## src/rtl/gpreg_xfer_seq.sv

```systemverilog
// Register-transfer sequencer: drives one source onto the MAIN bus, strobes LOAD on the destination, then holds.
// Optional feature: define GPREG_XFER_EXT_EN to let MODE=1 select the external MAIN bus driver.
module gpreg_xfer_seq #(
    parameter int LOAD_HOLD = 1
) (
    input  logic       CLK,
    input  logic       RST_bar,
    input  logic       REQ,
    input  logic [1:0] SRC,
    input  logic [1:0] DST,
    input  logic       MODE,
    output logic       BUSY,
    output logic       DONE,
    output logic [3:0] ASSERT_MAIN_bar,
    output logic       ASSERT_EXT_bar,
    output logic [3:0] LOAD
);

    typedef enum logic [1:0] {IDLE, DRIVE, STROBE, HOLD} state_t;

    localparam logic [3:0] HOLD_LAST = 4'(LOAD_HOLD - 1);

    state_t     state, state_nx;
    logic [3:0] cnt, cnt_nx;
    logic [1:0] src_q, dst_q;
    logic       accept;
    logic [1:0] sel_src, sel_dst;
    logic       sel_ext;
    logic       busy_nx, done_nx, ext_nx;
    logic [3:0] main_nx, load_nx;

    assign accept  = (state == IDLE) && REQ;
    // On the accepting edge the capture registers are not loaded yet, so decode from the live inputs.
    assign sel_src = accept ? SRC : src_q;
    assign sel_dst = accept ? DST : dst_q;

`ifdef GPREG_XFER_EXT_EN
    logic mode_q;
    assign sel_ext = accept ? MODE : mode_q;

    always_ff @(posedge CLK or negedge RST_bar) begin
        if (!RST_bar)    mode_q <= 1'b0;
        else if (accept) mode_q <= MODE;
    end
`else
    logic unused_mode;
    assign unused_mode = MODE;
    assign sel_ext     = 1'b0;
`endif

    always_ff @(posedge CLK or negedge RST_bar) begin
        if (!RST_bar) begin
            state <= IDLE;
            cnt   <= 4'd0;
            src_q <= 2'd0;
            dst_q <= 2'd0;
        end else begin
            state <= state_nx;
            cnt   <= cnt_nx;
            if (accept) begin
                src_q <= SRC;
                dst_q <= DST;
            end
        end
    end

    always_comb begin
        state_nx = state;
        cnt_nx   = cnt;
        case (state)
            IDLE:   if (REQ) state_nx = DRIVE;
            DRIVE: begin
                state_nx = STROBE;
                cnt_nx   = 4'd0;
            end
            STROBE: begin
                if (cnt == HOLD_LAST) state_nx = HOLD;
                else                  cnt_nx   = cnt + 4'd1;
            end
            HOLD:   state_nx = IDLE;
            default: state_nx = IDLE;
        endcase
    end

    // Outputs are decoded from the next state and registered, so nothing combinational reaches a port.
    always_comb begin
        busy_nx = (state_nx != IDLE);
        done_nx = (state == HOLD);
        main_nx = 4'hF;
        ext_nx  = 1'b1;
        load_nx = 4'h0;
        if (busy_nx) begin
            if (sel_ext) ext_nx           = 1'b0;
            else         main_nx[sel_src] = 1'b0;
        end
        if (state_nx == STROBE) load_nx[sel_dst] = 1'b1;
    end

    always_ff @(posedge CLK or negedge RST_bar) begin
        if (!RST_bar) begin
            BUSY            <= 1'b0;
            DONE            <= 1'b0;
            ASSERT_MAIN_bar <= 4'hF;
            ASSERT_EXT_bar  <= 1'b1;
            LOAD            <= 4'h0;
        end else begin
            BUSY            <= busy_nx;
            DONE            <= done_nx;
            ASSERT_MAIN_bar <= main_nx;
            ASSERT_EXT_bar  <= ext_nx;
            LOAD            <= load_nx;
        end
    end

endmodule

```

## config.mk

```make
export PLATFORM = ihp-sg13g2
export DESIGN_NAME = gpreg_xfer_seq
export DESIGN_NICKNAME = d
export VERILOG_FILES = /design/src/rtl/gpreg_xfer_seq.sv
export SDC_FILE = /design/constraint.sdc
export NUM_CORES = 1
export LEC_CHECK = 0
export BUFFER_PORTS_ARGS = -buffer_cell sg13g2_buf_2
export CORE_AREA = 25 25 108 111
export CTS_CLUSTER_SIZE = 7
export DETAILED_ROUTE_END_ITERATION = 6
export DIE_AREA = 0 0 133 136
export PLACE_DENSITY = 0.41
export SYNTH_ARGS = -nofsm -noshare
export SYNTH_HDL_FRONTEND = slang
export SYNTH_SLANG_ARGS = --single-unit
```

## constraint.sdc

```tcl
create_clock -name CLK -period 1.4 [get_ports CLK]
set_input_delay 0.21 -clock CLK [delete_from_list [all_inputs] [get_ports CLK]]
set_output_delay 0.21 -clock CLK [all_outputs]
set_load 0.05 [all_outputs]
```

======== After elaboration in Yosys (flattened, before gate mapping) ========
Index checks and enable logic that the tools add are counted.
storage, ports and cells
  bits of input ports ..................... 8
  flip-flop bits (word level) ............. 20
  word-level logic and storage cells ...... 40
  output and inout bits ................... 11
operators by class
  order comparisons ....................... 4
  muxes and demuxes ....................... 13
  bitwise gates (word level) .............. 1
  equal/unequal tests ..................... 5
  reduce and logical (&&, ||, !) cells .... 8
  $add $sub $neg .......................... 1
operator list
  kind                                                        count
  two-way mux 4 bit                                           3
  two-way mux 2 bit                                           4
  one-hot mux 2 bit (4 select lines)                          1
  one-hot mux 4 bit (2 select lines)                          1
  equality test 2 bit, second input constant                  3
  less-than comparator 2 x 3 -> 1 bit, second input constant  2
  adder 4 x 1 -> 4 bit, second input constant                 1
  demux 1 bit (select 2 bit)                                  2
  >= comparator 2 x 1 -> 1 bit, second input constant         2
  zero test 4 bit                                             1
  inverter 4 bit                                              1
  nonzero test 2 bit                                          2
  logical AND 1 bit                                           3
  equality test 2 x 1 -> 1 bit, second input constant         1
  zero test 2 bit                                             1
  two-way mux 1 bit                                           2
  != test 2 bit, second input constant                        1
  AND reduction 2 bit                                         1

======== Logic depth before layout (Yosys ltp) ========
Gate-level depths: netlist (run 1).
  depth in word-level cells ............... 9
  mapped depth ............................ 4
  gate-level depth less buffers ........... 3

======== Worst setup path after synthesis (run 1) ========
OpenSTA, ideal clock, no wires.
  path kind ............................... reg2reg
  start point ............................. reg state[1]
  end point ............................... reg dst_q[0]
  data arrival time ....................... 0.660 ns
  cell stages (with the launch flop) ...... 5
  library setup time ...................... 0.122 ns
  setup slack ............................. 0.618 ns
  buffers on the path ..................... 1
  clock period less this slack ............ 0.782 ns
  cell sequence ........................... dfrbpq_1 -> nor2_2 -> and2_1 -> buf_8 -> mux2_1
on the way
  longest elaborated chain between the ends .. 3
ends and longest elaborated chain
  element                 RTL line  source
  from (decl)             23        state_t state, state_nx;
  from (signal assigned)  58        state <= state_nx;
  zero test 2 bit         32        assign accept = (state == IDLE) && REQ;
  logical AND 1 bit       32
  two-way mux 2 bit       --
  named net sel_dst[0]    27        logic [1:0] sel_src, sel_dst;
  to (signal assigned)    56        dst_q <= 2'd0;
  to (signal assigned)    62        dst_q <= DST;
  to (decl)               25        logic [1:0] src_q, dst_q;
The timed path passes the listed nets, and every way through them passes these cells.
A chain may end at the register's enable or synchronous reset.

======== Final worst setup path (run 1) ========
  start point ............................. reg state[1]
  end point ............................... reg ASSERT_MAIN_bar[0]
on the way
  longest elaborated chain between the ends .. 9
ends and longest elaborated chain
  element                                                                                                           RTL line  source
  zero test 2 bit                                                                                                   32, 70
  logical AND 1 bit                                                                                                 32
  two-way mux 2 bit                                                                                                 --
  less-than comparator 2 x 3 -> 1 bit (implied by the code) / >= comparator 2 x 1 -> 1 bit (equally long branches)  94        else main_nx[sel_src] = 1'b0;
  logical AND 1 bit (implied by the code)                                                                           94
  two-way mux 1 bit (implied by the code)                                                                           94
  demux 1 bit (select 2 bit)                                                                                        94
  inverter 4 bit (no line)                                                                                          --
  two-way mux 4 bit *                                                                                               92        if (busy_nx) begin
  to (signal assigned)                                                                                              109       ASSERT_MAIN_bar <= main_nx;
  to (decl)                                                                                                         14        output logic [3:0] ASSERT_MAIN_bar,
Every way passes the cells marked *; elsewhere a longest branch is shown, timed or not.

==> reports/results.txt, run 1 <==
Die W = 133 um
Layout area overhead = 12.0%
Metal2 Wirelength = 1570 um
H-tree Lvls = 2
Post-synth top flop = dfrbpq_1
Sequential power share = 55.3%
Clock buffer depth = 2
Hold Worst Slack = 0.188 ns
Die area = 18100 um2
# Post-CTS Setup Buffers = 0
Launch point of the worst reg-to-reg path = state[1]$_DFF_PN0_
Height of the die = 136 um
Uppermost layer routed = Metal4
Worst hold path cell count = 2
Sequential area share after synthesis = 59.3%
Highest clock rate = 1020 MHz
I/O pins = 19
Starting density of the core = 24.1%
Metal3 Routed Length = 1150 um
Worst Path Arrival = 1.02 ns
Most frequent cells in the layout = 20 x dfrbpq_1, 16 x buf_2, 12 x inv_1, 6 x o21ai_1, 6 x buf_1
Final Cycle Share = 69.7%
Cells after synthesis = 88
Syn Area/Cell = 18.8 um2
Max-fanout violation count = 0
Yosys Warn Count = 1
Commonest non-fill, non-tap cell in the layout = dfrbpq_1
Final setup fails = 0
Fill count = 475
# port buffers = 16
Mapped Area = 1650 um2
Share of cells above drive strength 1 = 22.5%
Kind of critical path = reg -> reg
Post-Route WL = 2720 um
Metal4 WL post-DR = 6 um
Worst r2r dst = ASSERT_MAIN_bar[0]$_DFF_PN1_
Clk network pwr share = 11.6%
Hpwl dp = 2210 um
Avg Vias per Cell = 5.59
Max VDD drop = 7.37 mV
Largest family of logic cells by synthesized area = simple AND/OR/NAND/NOR gates
Diode count = 0
Gpl congestion = 0.494
CTS tree = done
RSZ-0062 raised after global routing = no
Cell Int Power = 1.49 mW
Vias in the first global route = 641
Worst Path Required = 1.44 ns
Max_slew headroom = 91.4%
Routed length per instance = 24.5 um
CTS Sinks = 20
Hold Fails Final Rpt = 0
Critical Path End = ASSERT_MAIN_bar[0]$_DFF_PN1_
PwrDens = 1160 nW/um2
Hold Path Class = in -> reg
Initial antenna violation count = 0
Startpoint type of the worst setup path = flop
CTS buffer count = 5
Overall Power = 2.15 mW
Min Tclk post-route = 0.976 ns
R2R cell count = 5
Core Util, Final = 27.0%
Sw power = 657 uW
CTS root buf = buf_4
Setup TNS = 0 ns
Total track usage = 2.19%
Fin. max-slew vios = 0
Hold-fix buffers, CTS = 0
Clock Skews = 0.00438 ns
Iteration-0 DRC Markers = 19
R2R Setup Slk = 0.42 ns
Status = finished clean
Clk Latency, worst-skew pair = 0.19 ns
Rows = 22
Yosys reg bits = 20
Tapcell Cnt = 0
Core ar. = 6870 um2
Vias post-DR = 620
Nets = 121
Synth unique cells = 26
XOR/XNOR Fraction of Synth Area = 0%
Post-synthesis compound-gate area fraction = 10.9%
GRT overflow = 0
First-pass GRT wire length = 4120 um
Worst-Margin Slew = 0.215 ns
Post-CTS resize count = 0
DRC Markers = 0
Critical path launch point = state[1]$_DFF_PN0_
Max_cap viols = 0
Leak pwr = 319 nW
Clock transition at path regs = 0.04 ns
Crit end category = flop
ANT nets after route = 0
Detailed-router iteration count before antenna repair = 4
Syn Nets = 96
Critical Path Fanout Max = 6
Largest net degree at the start of global routing = 9
Fraction of synthesized area in multiplexers = 4.39%
Simple-gate portion of the synthesized area = 17.2%
Combinational power share = 33.1%
Net Sw Frac = 30.6%
-- cell families after synthesis --
family / after synthesis
compound gates: 17
simple gates: 30
other cells: 1
buf+inv: 16
flops: 20
mux: 4
-- power groups by stage --
stage                     registers, mW  logic, mW  clock network (mW)
after floorplan                    1.28      0.480                   0
after global routing               1.20      0.783               0.283
after detailed placement           1.20      0.725                   0
after global placement             1.19      0.714                   0
after CTS                          1.19      0.727               0.259
final                              1.19      0.712               0.249
-- per-layer routing --
metal   GRT usage, %  up-vias
Metal1             -      356
Metal2          5.78      260
Metal3          3.31        4
Metal4             0        0
Metal5             0        -
-- critical path, stage by stage (launching register included) --
cell and delay (ns):
dfrbpq_1 0.21, buf_1 0.13, buf_1 0.13, nor2b_2 0.11, o21ai_1 0.11, a221oi_1 0.14
-- synthesized netlist by cell type, types with 2 or more instances --
master,n,share of area [%]
o21ai_1,6,3.3
a221oi_1,2,1.8
nor2b_1,2,1.1
nor2b_2,2,1.5
nor2_1,2,0.88
mux2_1,4,4.4
nand3_1,5,2.7
nand2_1,4,1.8
nand3b_1,2,1.5
and2_1,4,2.2
nor3_1,4,2.2
inv_1,12,4.0
a22oi_1,3,2.0
buf_8,2,2.9
dfrbpq_1,20,59
a21oi_1,4,2.2
-- sequential cells by signal (all words and copies together) (netlist names) --
name             cells
src_q                2
LOAD                 4
state                2
DONE                 1
cnt                  4
dst_q                2
BUSY                 1
ASSERT_MAIN_bar      4
-- how the worst min path moves through the flow --
| stage | startpoint | end |
|---|---|---|
| after CTS | SRC[0] | ASSERT_MAIN_bar[2]$_DFF_PN1_ |
| after detailed placement | dst_q[0]$_DFF_PN0_ | LOAD[2]$_DFF_PN0_ |
| after global placement | dst_q[1]$_DFF_PN0_ | LOAD[0]$_DFF_PN0_ |
| after floorplan | dst_q[1]$_DFF_PN0_ | LOAD[0]$_DFF_PN0_ |
| final | SRC[0] | ASSERT_MAIN_bar[2]$_DFF_PN1_ |
| after global routing | SRC[0] | ASSERT_MAIN_bar[2]$_DFF_PN1_ |
-- stage by stage --
step | area (um2) | worst slack [ns] | std cells
4_1_cts | 1850 | 0.407 | 111
3_3_place_gp | 1780 | 0.469 | 106
5_1_grt | 1850 | 0.336 | 111
3_5_place_dp | 1780 | 0.422 | 106
2_1_floorplan | 1650 | 0.618 | 88
6_report | 1850 | 0.424 | 111
-- area by class of cell --
type	instances	area, um2	share of cell area [%]
tie cells	1	7.26	0.392
flip-flops and latches	20	980	52.9
repair buffers	22	189	10.2
inverters	12	65.3	3.53
clock buffers	5	72.6	3.92
multi-input cells	51	537	29.0
Power figures use the tool's default switching activity.
==> run 2: changes to the inputs <==
- ABC_AREA: default -> 1
- CORE_AREA: 25 25 108 111 -> 25 25 105 108
- DIE_AREA: 0 0 133 136 -> 0 0 130 133
- clock period: 1.4 -> 1 ns (I/O delays scaled with it)
==> run 2 against run 1 <==
Count of clock-buffer cells in the layout did not move. Power rose by 29%. Die area fell by 4.4%. Highest routed layer is now Metal3. Critical path depth did not move. Final area fell by 2.3%. Maximum frequency rose by 12%. Sequential cell count did not move. Sequential power rose by 29%. Synthesized cell count rose by 2.3%. Register-to-register slack got worse by 0.30 ns. Area after synthesis fell by 6.0%. Cell count rose by 4.5%. Largest power group unchanged.
==> reports/results.txt, run 2 <==
Worst Path Required = 1.06 ns (-0.38 ns)
Detailed-router iteration count before antenna repair = 3 (-1)
Height of the die = 133 um (-2.2%)
Layout area overhead = 16.5%
Max stage delay on crit path = 0.24 ns (+0.03 ns)
Top delay family on crit path = simple AND/OR/NAND/NOR gates
Sequential power share = 55.3% (about the same)
Design area = 1810 um2 (-2.3%)
Hold Path Class = in -> async
Area of the multi-input gates = 504 um2 (-6.1%)
Routed length per instance = 21.6 um (-12%)
Sw power = 817 uW (+24%)
CTS root buf = buf_4
Initial antenna violation count = 0 (unchanged)
Core Util, Final = 28.8% (+1.8 points)
Overall Power = 2.77 mW (+29%)
Highest clock rate = 1150 MHz (+12%)
Vias post-DR = 611 (-1.5%)
Die W = 130 um (-2.3%)
Area contributors post-synth = dfrbpq_1 63%, nand2_1 12%, inv_1 3.5%
Max-fanout violation count = 0 (unchanged)
Gpl congestion = 0.474 (-4.1%)
Clk Latency, worst-skew pair = 0.19 ns (about the same)
Max_slew headroom = 93.8% (+2.4 points)
Iteration-0 DRC Markers = 13 (-6)
Synth unique cells = 17 (-35%)
Starting density of the core = 24.7% (+0.63 points)
Final Non-Filler Cells = 116 (+4.5%)
Crit end category = flop
Diode count = 0 (unchanged)
Commonest non-fill, non-tap cell in the layout = nand2_1
Cell Int Power = 1.95 mW (+31%)
Leak pwr = 283 nW (-11%)
GRT overflow = 0 (unchanged)
Min Tclk post-route = 0.873 ns (-0.104 ns)
Post-synth top flop = dfrbpq_1
Rows = 21 (-4.5%)
Most common cell in the netlist = nand2_1
Clk network pwr share = 12.8% (+1.2 points)
Core ar. = 6290 um2 (-8.4%)
Kind of critical path = reg -> reg
DRC Markers = 0 (unchanged)
Share of cells above drive strength 1 = 24.1% (+1.6 points)
Hold Fails Final Rpt = 0 (unchanged)
Clock buffer depth = 2 (unchanged)
Yosys Warn Count = 1 (unchanged)
Total track usage = 2.25% (+0.053 points)
Avg Vias per Cell = 5.27 (-5.7%)
Status = finished clean
Hold-fix buffers, CTS = 0 (unchanged)
Post-Route WL = 2510 um (-7.9%)
Crit-path cells = nor2_2, nand2_2, nand2_1, nand3_1, nor2_1
Most frequent cells in the layout = 25 x nand2_1, 20 x dfrbpq_1, 17 x buf_2, 10 x inv_1
Fin. max-slew vios = 0 (unchanged)
Yosys reg bits = 20 (unchanged)
Syn Nets = 98 (+2.1%)
Largest area contributor in the netlist = dfrbpq_1
Post-DP Area = 1720 um2 (-3.2%)
Slowest CP cell = dfrbpq_1
Top-area cell type share of the netlist area = 63.1% (+3.8 points)
Cells after synthesis = 90 (+2.3%)
# port buffers = 16 (unchanged)
Setup TNS = 0 ns (unchanged)
Storage element area = 980 um2 (unchanged)
ANT nets after route = 0 (unchanged)
Fill count = 442 (-6.9%)
Die area = 17300 um2 (-4.4%)
Tapcell Cnt = 0 (unchanged)
Startpoint type of the worst setup path = flop
RSZ-0062 raised after global routing = no
Final Cycle Share = 87.3% (+18 points)
Worst Path Arrival = 0.93 ns (-0.09 ns)
Crit path buffers/inverters = 0 (-2)
Combinational power share = 31.9% (-1.2 points)
Mapped Area = 1550 um2 (-6.0%)
I/O pins = 19 (unchanged)
List of most frequent post-synthesis cells = 25 x nand2_1, 20 x dfrbpq_1, 10 x inv_1
CTS tree = done
Worst-Margin Slew = 0.155 ns (-0.0597 ns)
Max VDD drop = 27.7 mV (+280%)
Largest net degree at the start of global routing = 9 (unchanged)
Max_cap viols = 0 (unchanged)
Final setup fails = 0 (unchanged)
Sequential area share after synthesis = 63.1% (+3.8 points)
Clock Skews = 0.00500 ns (+0.000621 ns)
Cells after DPL = 109 (+2.8%)
First-pass GRT wire length = 4080 um (-1.0%)
Net Sw Frac = 29.5% (-1.1 points)
H-tree Lvls = 2 (unchanged)
CTS buffer count = 5 (unchanged)
Clock transition at path regs = 0.04 ns (about the same)
Nets = 126 (+4.1%)
Critical Path Fanout Max = 6 (unchanged)
Syn Area/Cell = 17.3 um2 (-8.1%)
CTS Sinks = 20 (unchanged)
PwrDens = 1530 nW/um2 (+32%)
Hpwl dp = 2010 um (-9.3%)
Vias in the first global route = 664 (+3.6%)
Largest regs = ASSERT_MAIN_bar x4, LOAD x4, cnt x4
## run 2: changes by cell type after synthesis, sizes merged, moves of 4 or more
cell   delta
nand2    +23
nor2      +5
o21ai     -5
and2      -4
mux2      -4
## run 2: worst paths after layout
check,endpoint,depth (start not counted),slack [ns],start
max,ASSERT_MAIN_bar[1]$_DFF_PN1_,5,0.13,state[1]$_DFF_PN0_
min,state[0]$_DFF_PN0_,1,0.16,RST_bar
max reg2reg,ASSERT_MAIN_bar[1]$_DFF_PN1_,5,0.13,state[1]$_DFF_PN0_
min reg2reg,dst_q[0]$_DFF_PN0_,2,0.32,dst_q[0]$_DFF_PN0_
max in group asynchronous,dst_q[1]$_DFF_PN0_,2,0.63,RST_bar
min in group CLK,dst_q[1]$_DFF_PN0_,3,0.17,DST[1]
## run 2: area by class of cell
class	count	area share [%]
sequential	20	54.2
timing repair buffer	22	10.5
clock buffer	5	4.01
multi-input combinational	58	27.9
inverter	10	3.01
tie	1	0.401
## run 2: power groups by stage
stage                     clock [mW]  sequential [mW]  combinational [mW]
after floorplan                    0             1.68               0.498
after global placement             0             1.54               0.894
after detailed placement           0             1.55               0.888
after CTS                      0.370             1.53               0.897
after global routing           0.403             1.55               0.991
final                          0.353             1.53               0.883
## run 2: worst reg2reg max path, delay by kind of cell, from the launching register on
kind          cells  stage delay, ns
flops             1            0.24
simple gates      5            0.51
## run 2: logic make-up (layout without fill, tap and decap cells)
group,count (synthesis),count (layout),share of synthesized area (%)
other,1,1,0.467
AOI/OAI and AO/OA,3,3,1.75
DFF,20,20,63.1
buffers and inverters,11,37,3.97
xor gates and xnor gates,3,3,2.80
and+or+nand+nor,52,52,27.9
## run 2: routing by layer
metal	global-route usage, %	vias up	wire, um
Metal1	-	342	-
Metal2	5.19	269	1330
Metal3	3.93	0	1180
Metal4	0	0	0
Metal5	0	-	0
## run 2: repair_timing
action                                  CTS  global route
endpoints found under the setup margin    0             3
setup buffers                             0             2
gates resized for setup                   0             0
## run 2: through the flow
step | setup slack, ns | hold slack, ns
after floorplan | 0.232 | 0.247
after global placement | 0.112 | 0.305
after detailed placement | 0.107 | 0.302
after CTS | 0.0814 | 0.161
after global routing | 0.0135 | 0.163
final | 0.127 | 0.164
==> run 3: changes to the inputs <==
- CORE_AREA: 25 25 105 108 -> 30 30 110 113
- DIE_AREA: 0 0 130 133 -> 0 0 140 143
- RECOVER_POWER: default -> 50
- clock period: 1 -> 0.9 ns (I/O delays scaled with it)
==> run 3 against run 2 <==
Power increased by 13%. Maximum frequency increased by 8.5%. Sequential power increased by 10%. Die area increased by 16%. Non-clock buffer count increased by 5. Final area increased by 1.7%. Worst setup slack got worse by 0.032 ns. Sequential cell count unchanged. Global-route usage decreased by 0.32 points. Worst hold slack got worse by 0.018 ns. Critical endpoint is now LOAD[1]$_DFF_PN0_.
==> reports/results.txt, run 3 (same netlist as run 2, synthesis figures left out) <==
Status = finished clean
Storage element area = 983 um2 (+0.37%)
Fill count = 444 (+0.45%)
Iteration-0 DRC Markers = 17 (+4)
Clock buffer depth = 2 (unchanged)
Routed length per instance = 21.8 um (+0.61%)
Combinational power share = 33.0% (+1.1 points)
Gpl congestion = 0.495 (+4.6%)
Vias post-DR = 609 (-0.33%)
Vias in the first global route = 638 (-3.9%)
Worst Path Required = 0.97 ns (-0.09 ns)
Initial antenna violation count = 0 (unchanged)
Clock transition at path regs = 0.04 ns (about the same)
Highest clock rate = 1240 MHz (+8.5%)
DRC Markers = 0 (unchanged)
Setup TNS = 0 ns (unchanged)
I/O pins = 19 (unchanged)
Most frequent cells in the layout = 25 x nand2_1, 18 x dfrbpq_1, 15 x buf_1, 12 x buf_2, 10 x inv_1
CTS buffer count = 5 (unchanged)
ANT nets after route = 0 (unchanged)
R2R Setup Slk = 0.1 ns (-0.03 ns)
Worst hold path cell count = 3
Layout area overhead = 18.5%
Cells after DPL = 111 (+1.8%)
Hpwl dp = 2050 um (+2.0%)
Metal2 Wirelength = 1500 um (+13%)
Hold Fails Final Rpt = 0 (unchanged)
PwrDens = 1690 nW/um2 (+11%)
Diode count = 0 (unchanged)
Max_cap viols = 0 (unchanged)
Largest regs = ASSERT_MAIN_bar x4, LOAD x4, cnt x4
Max-fanout violation count = 0 (unchanged)
CTS root buf = buf_4
Sw power = 917 uW (+12%)
Metal3 Routed Length = 1130 um (-4.4%)
HP Start = DST[1]
Commonest non-fill, non-tap cell in the layout = nand2_1
Max_slew headroom = 90.8% (-3.0 points)
Final Non-Filler Cells = 121 (+4.3%)
Worst-Margin Slew = 0.229 ns (+0.0741 ns)
Clk Latency, worst-skew pair = 0.19 ns (about the same)
Cell Int Power = 2.20 mW (+13%)
Hold-fix buffers, CTS = 0 (unchanged)
Sequential power share = 54.4% (-0.9 points)
Share of cells above drive strength 1 = 20.7% (-3.5 points)
Max VDD drop = 5.63 mV (-80%)
Avg Vias per Cell = 5.03 (-4.4%)
Crit end category = flop
GRT overflow = 0 (unchanged)
Clk network pwr share = 12.6% (-0.2 points)
Height of the die = 143 um (+7.5%)
Final Cycle Share = 89.4% (+2.1 points)
Critical Path Fanout Max = 7 (+1)
Leak pwr = 284 nW (+0.24%)
Total track usage = 1.92% (-0.32 points)
CTS Sinks = 20 (unchanged)
Starting density of the core = 24.6% (-0.15 points)
R2R cell count = 6 (+1)
Worst Path Arrival = 0.87 ns (-0.06 ns)
H-tree Lvls = 2 (unchanged)
Net Sw Frac = 29.4% (-0.12 points)
Fin. max-slew vios = 0 (unchanged)
Min-Delay Endpoint = dst_q[1]$_DFF_PN0_
Area of the multi-input gates = 504 um2 (unchanged)
Final setup fails = 0 (unchanged)
Startpoint type of the worst setup path = flop
Metal4 WL post-DR = 0 um (unchanged)
Core ar. = 6330 um2 (+0.61%)
Hold Path Class = in -> reg
Nets = 131 (+4.0%)
First-pass GRT wire length = 3880 um (-4.8%)
Rows = 21 (unchanged)
RSZ-0062 raised after global routing = no
Clock Skews = 0.00214 ns (-0.00286 ns)
Launch point of the worst reg-to-reg path = state[1]$_DFF_PN0_
Worst r2r dst = LOAD[1]$_DFF_PN0_
Largest net degree at the start of global routing = 9 (unchanged)
Post-Route WL = 2630 um (+4.9%)
Kind of critical path = reg -> reg
# port buffers = 16 (unchanged)
Min Tclk post-route = 0.805 ns (-0.0681 ns)
Die area = 20000 um2 (+16%)
Tapcell Cnt = 0 (unchanged)
CTS tree = done
Die W = 140 um (+7.7%)
Detailed-router iteration count before antenna repair = 3 (unchanged)
==> run 3: cell count changes in the layout (fill, tap and decap cells not counted) <==
cell	before	now
dfrbpq_1	20	18
dfrbpq_2	0	2
buf_1	5	15
buf_2	17	12
==> run 3: per-stage QoR <==
stage          power, mW  hold WS, ns  utilization [%]  cell area [um2]  worst slack [ns]
6_report            3.12        0.147             29.1             1840            0.0954
5_1_grt             3.29        0.149             29.1             1840            0.0145
4_1_cts             3.13        0.144             28.6             1810            0.0158
3_5_place_dp        2.73        0.304             27.5             1740            0.0327
3_3_place_gp        2.74        0.300             27.5             1740            0.0400
2_1_floorplan       2.42        0.232                -             1550             0.132
==> run 3: timing repair <==
action | 4_1_cts | 5_1_grt
setup buffers | 0 | 5
setup endpoints to repair | 0 | 5
resized for setup | 0 | 2
==> run 3: worst max path at each step <==
stage	end	start	cells past startpoint	slack, ns
floorplan	LOAD[0]$_DFF_PN0_	state[0]$_DFF_PN0_	4	0.13
global placement	LOAD[0]$_DFF_PN0_	state[1]$_DFF_PN0_	6	0.04
detailed placement	ASSERT_MAIN_bar[1]$_DFF_PN1_	state[1]$_DFF_PN0_	5	0.03
CTS	ASSERT_MAIN_bar[1]$_DFF_PN1_	state[1]$_DFF_PN0_	5	0.02
global route	LOAD[0]$_DFF_PN0_	state[1]$_DFF_PN0_	6	0.01
finish	LOAD[1]$_DFF_PN0_	state[1]$_DFF_PN0_	6	0.1
==> run 3: layout make-up <==
| type | count | area share [%] |
|---|---|---|
| inverters | 10 | 2.96 |
| repair buffers | 27 | 11.8 |
| flip-flops and latches | 20 | 53.5 |
| multi-input cells | 58 | 27.4 |
| clock buffers | 5 | 3.94 |
| tie cells | 1 | 0.394 |
==> run 3: worst max-delay path, stage by stage, from the launching register on <==
cell	delay, ns
dfrbpq_2	0.21
nor2_2	0.08
nand2_2	0.12
nand2_1	0.07
nand2_2	0.07
inv_1	0.05
nor2b_1	0.09
==> run 3: power groups by stage <==
stage | sequential, mW | combinational, mW | clock, mW
5_1_grt | 1.71 | 1.14 | 0.436
6_report | 1.69 | 1.03 | 0.394
3_5_place_dp | 1.71 | 1.02 | 0
3_3_place_gp | 1.71 | 1.02 | 0
2_1_floorplan | 1.87 | 0.553 | 0
4_1_cts | 1.70 | 1.02 | 0.407
==> run 3: layer usage <==
layer / global-route usage, % / share of wire, % / vias to the layer above
Metal1: - / - / 351
Metal2: 4.80 / 57 / 258
Metal3: 3.11 / 43 / 0
Metal4: 0 / 0 / 0
Metal5: 0 / 0 / -
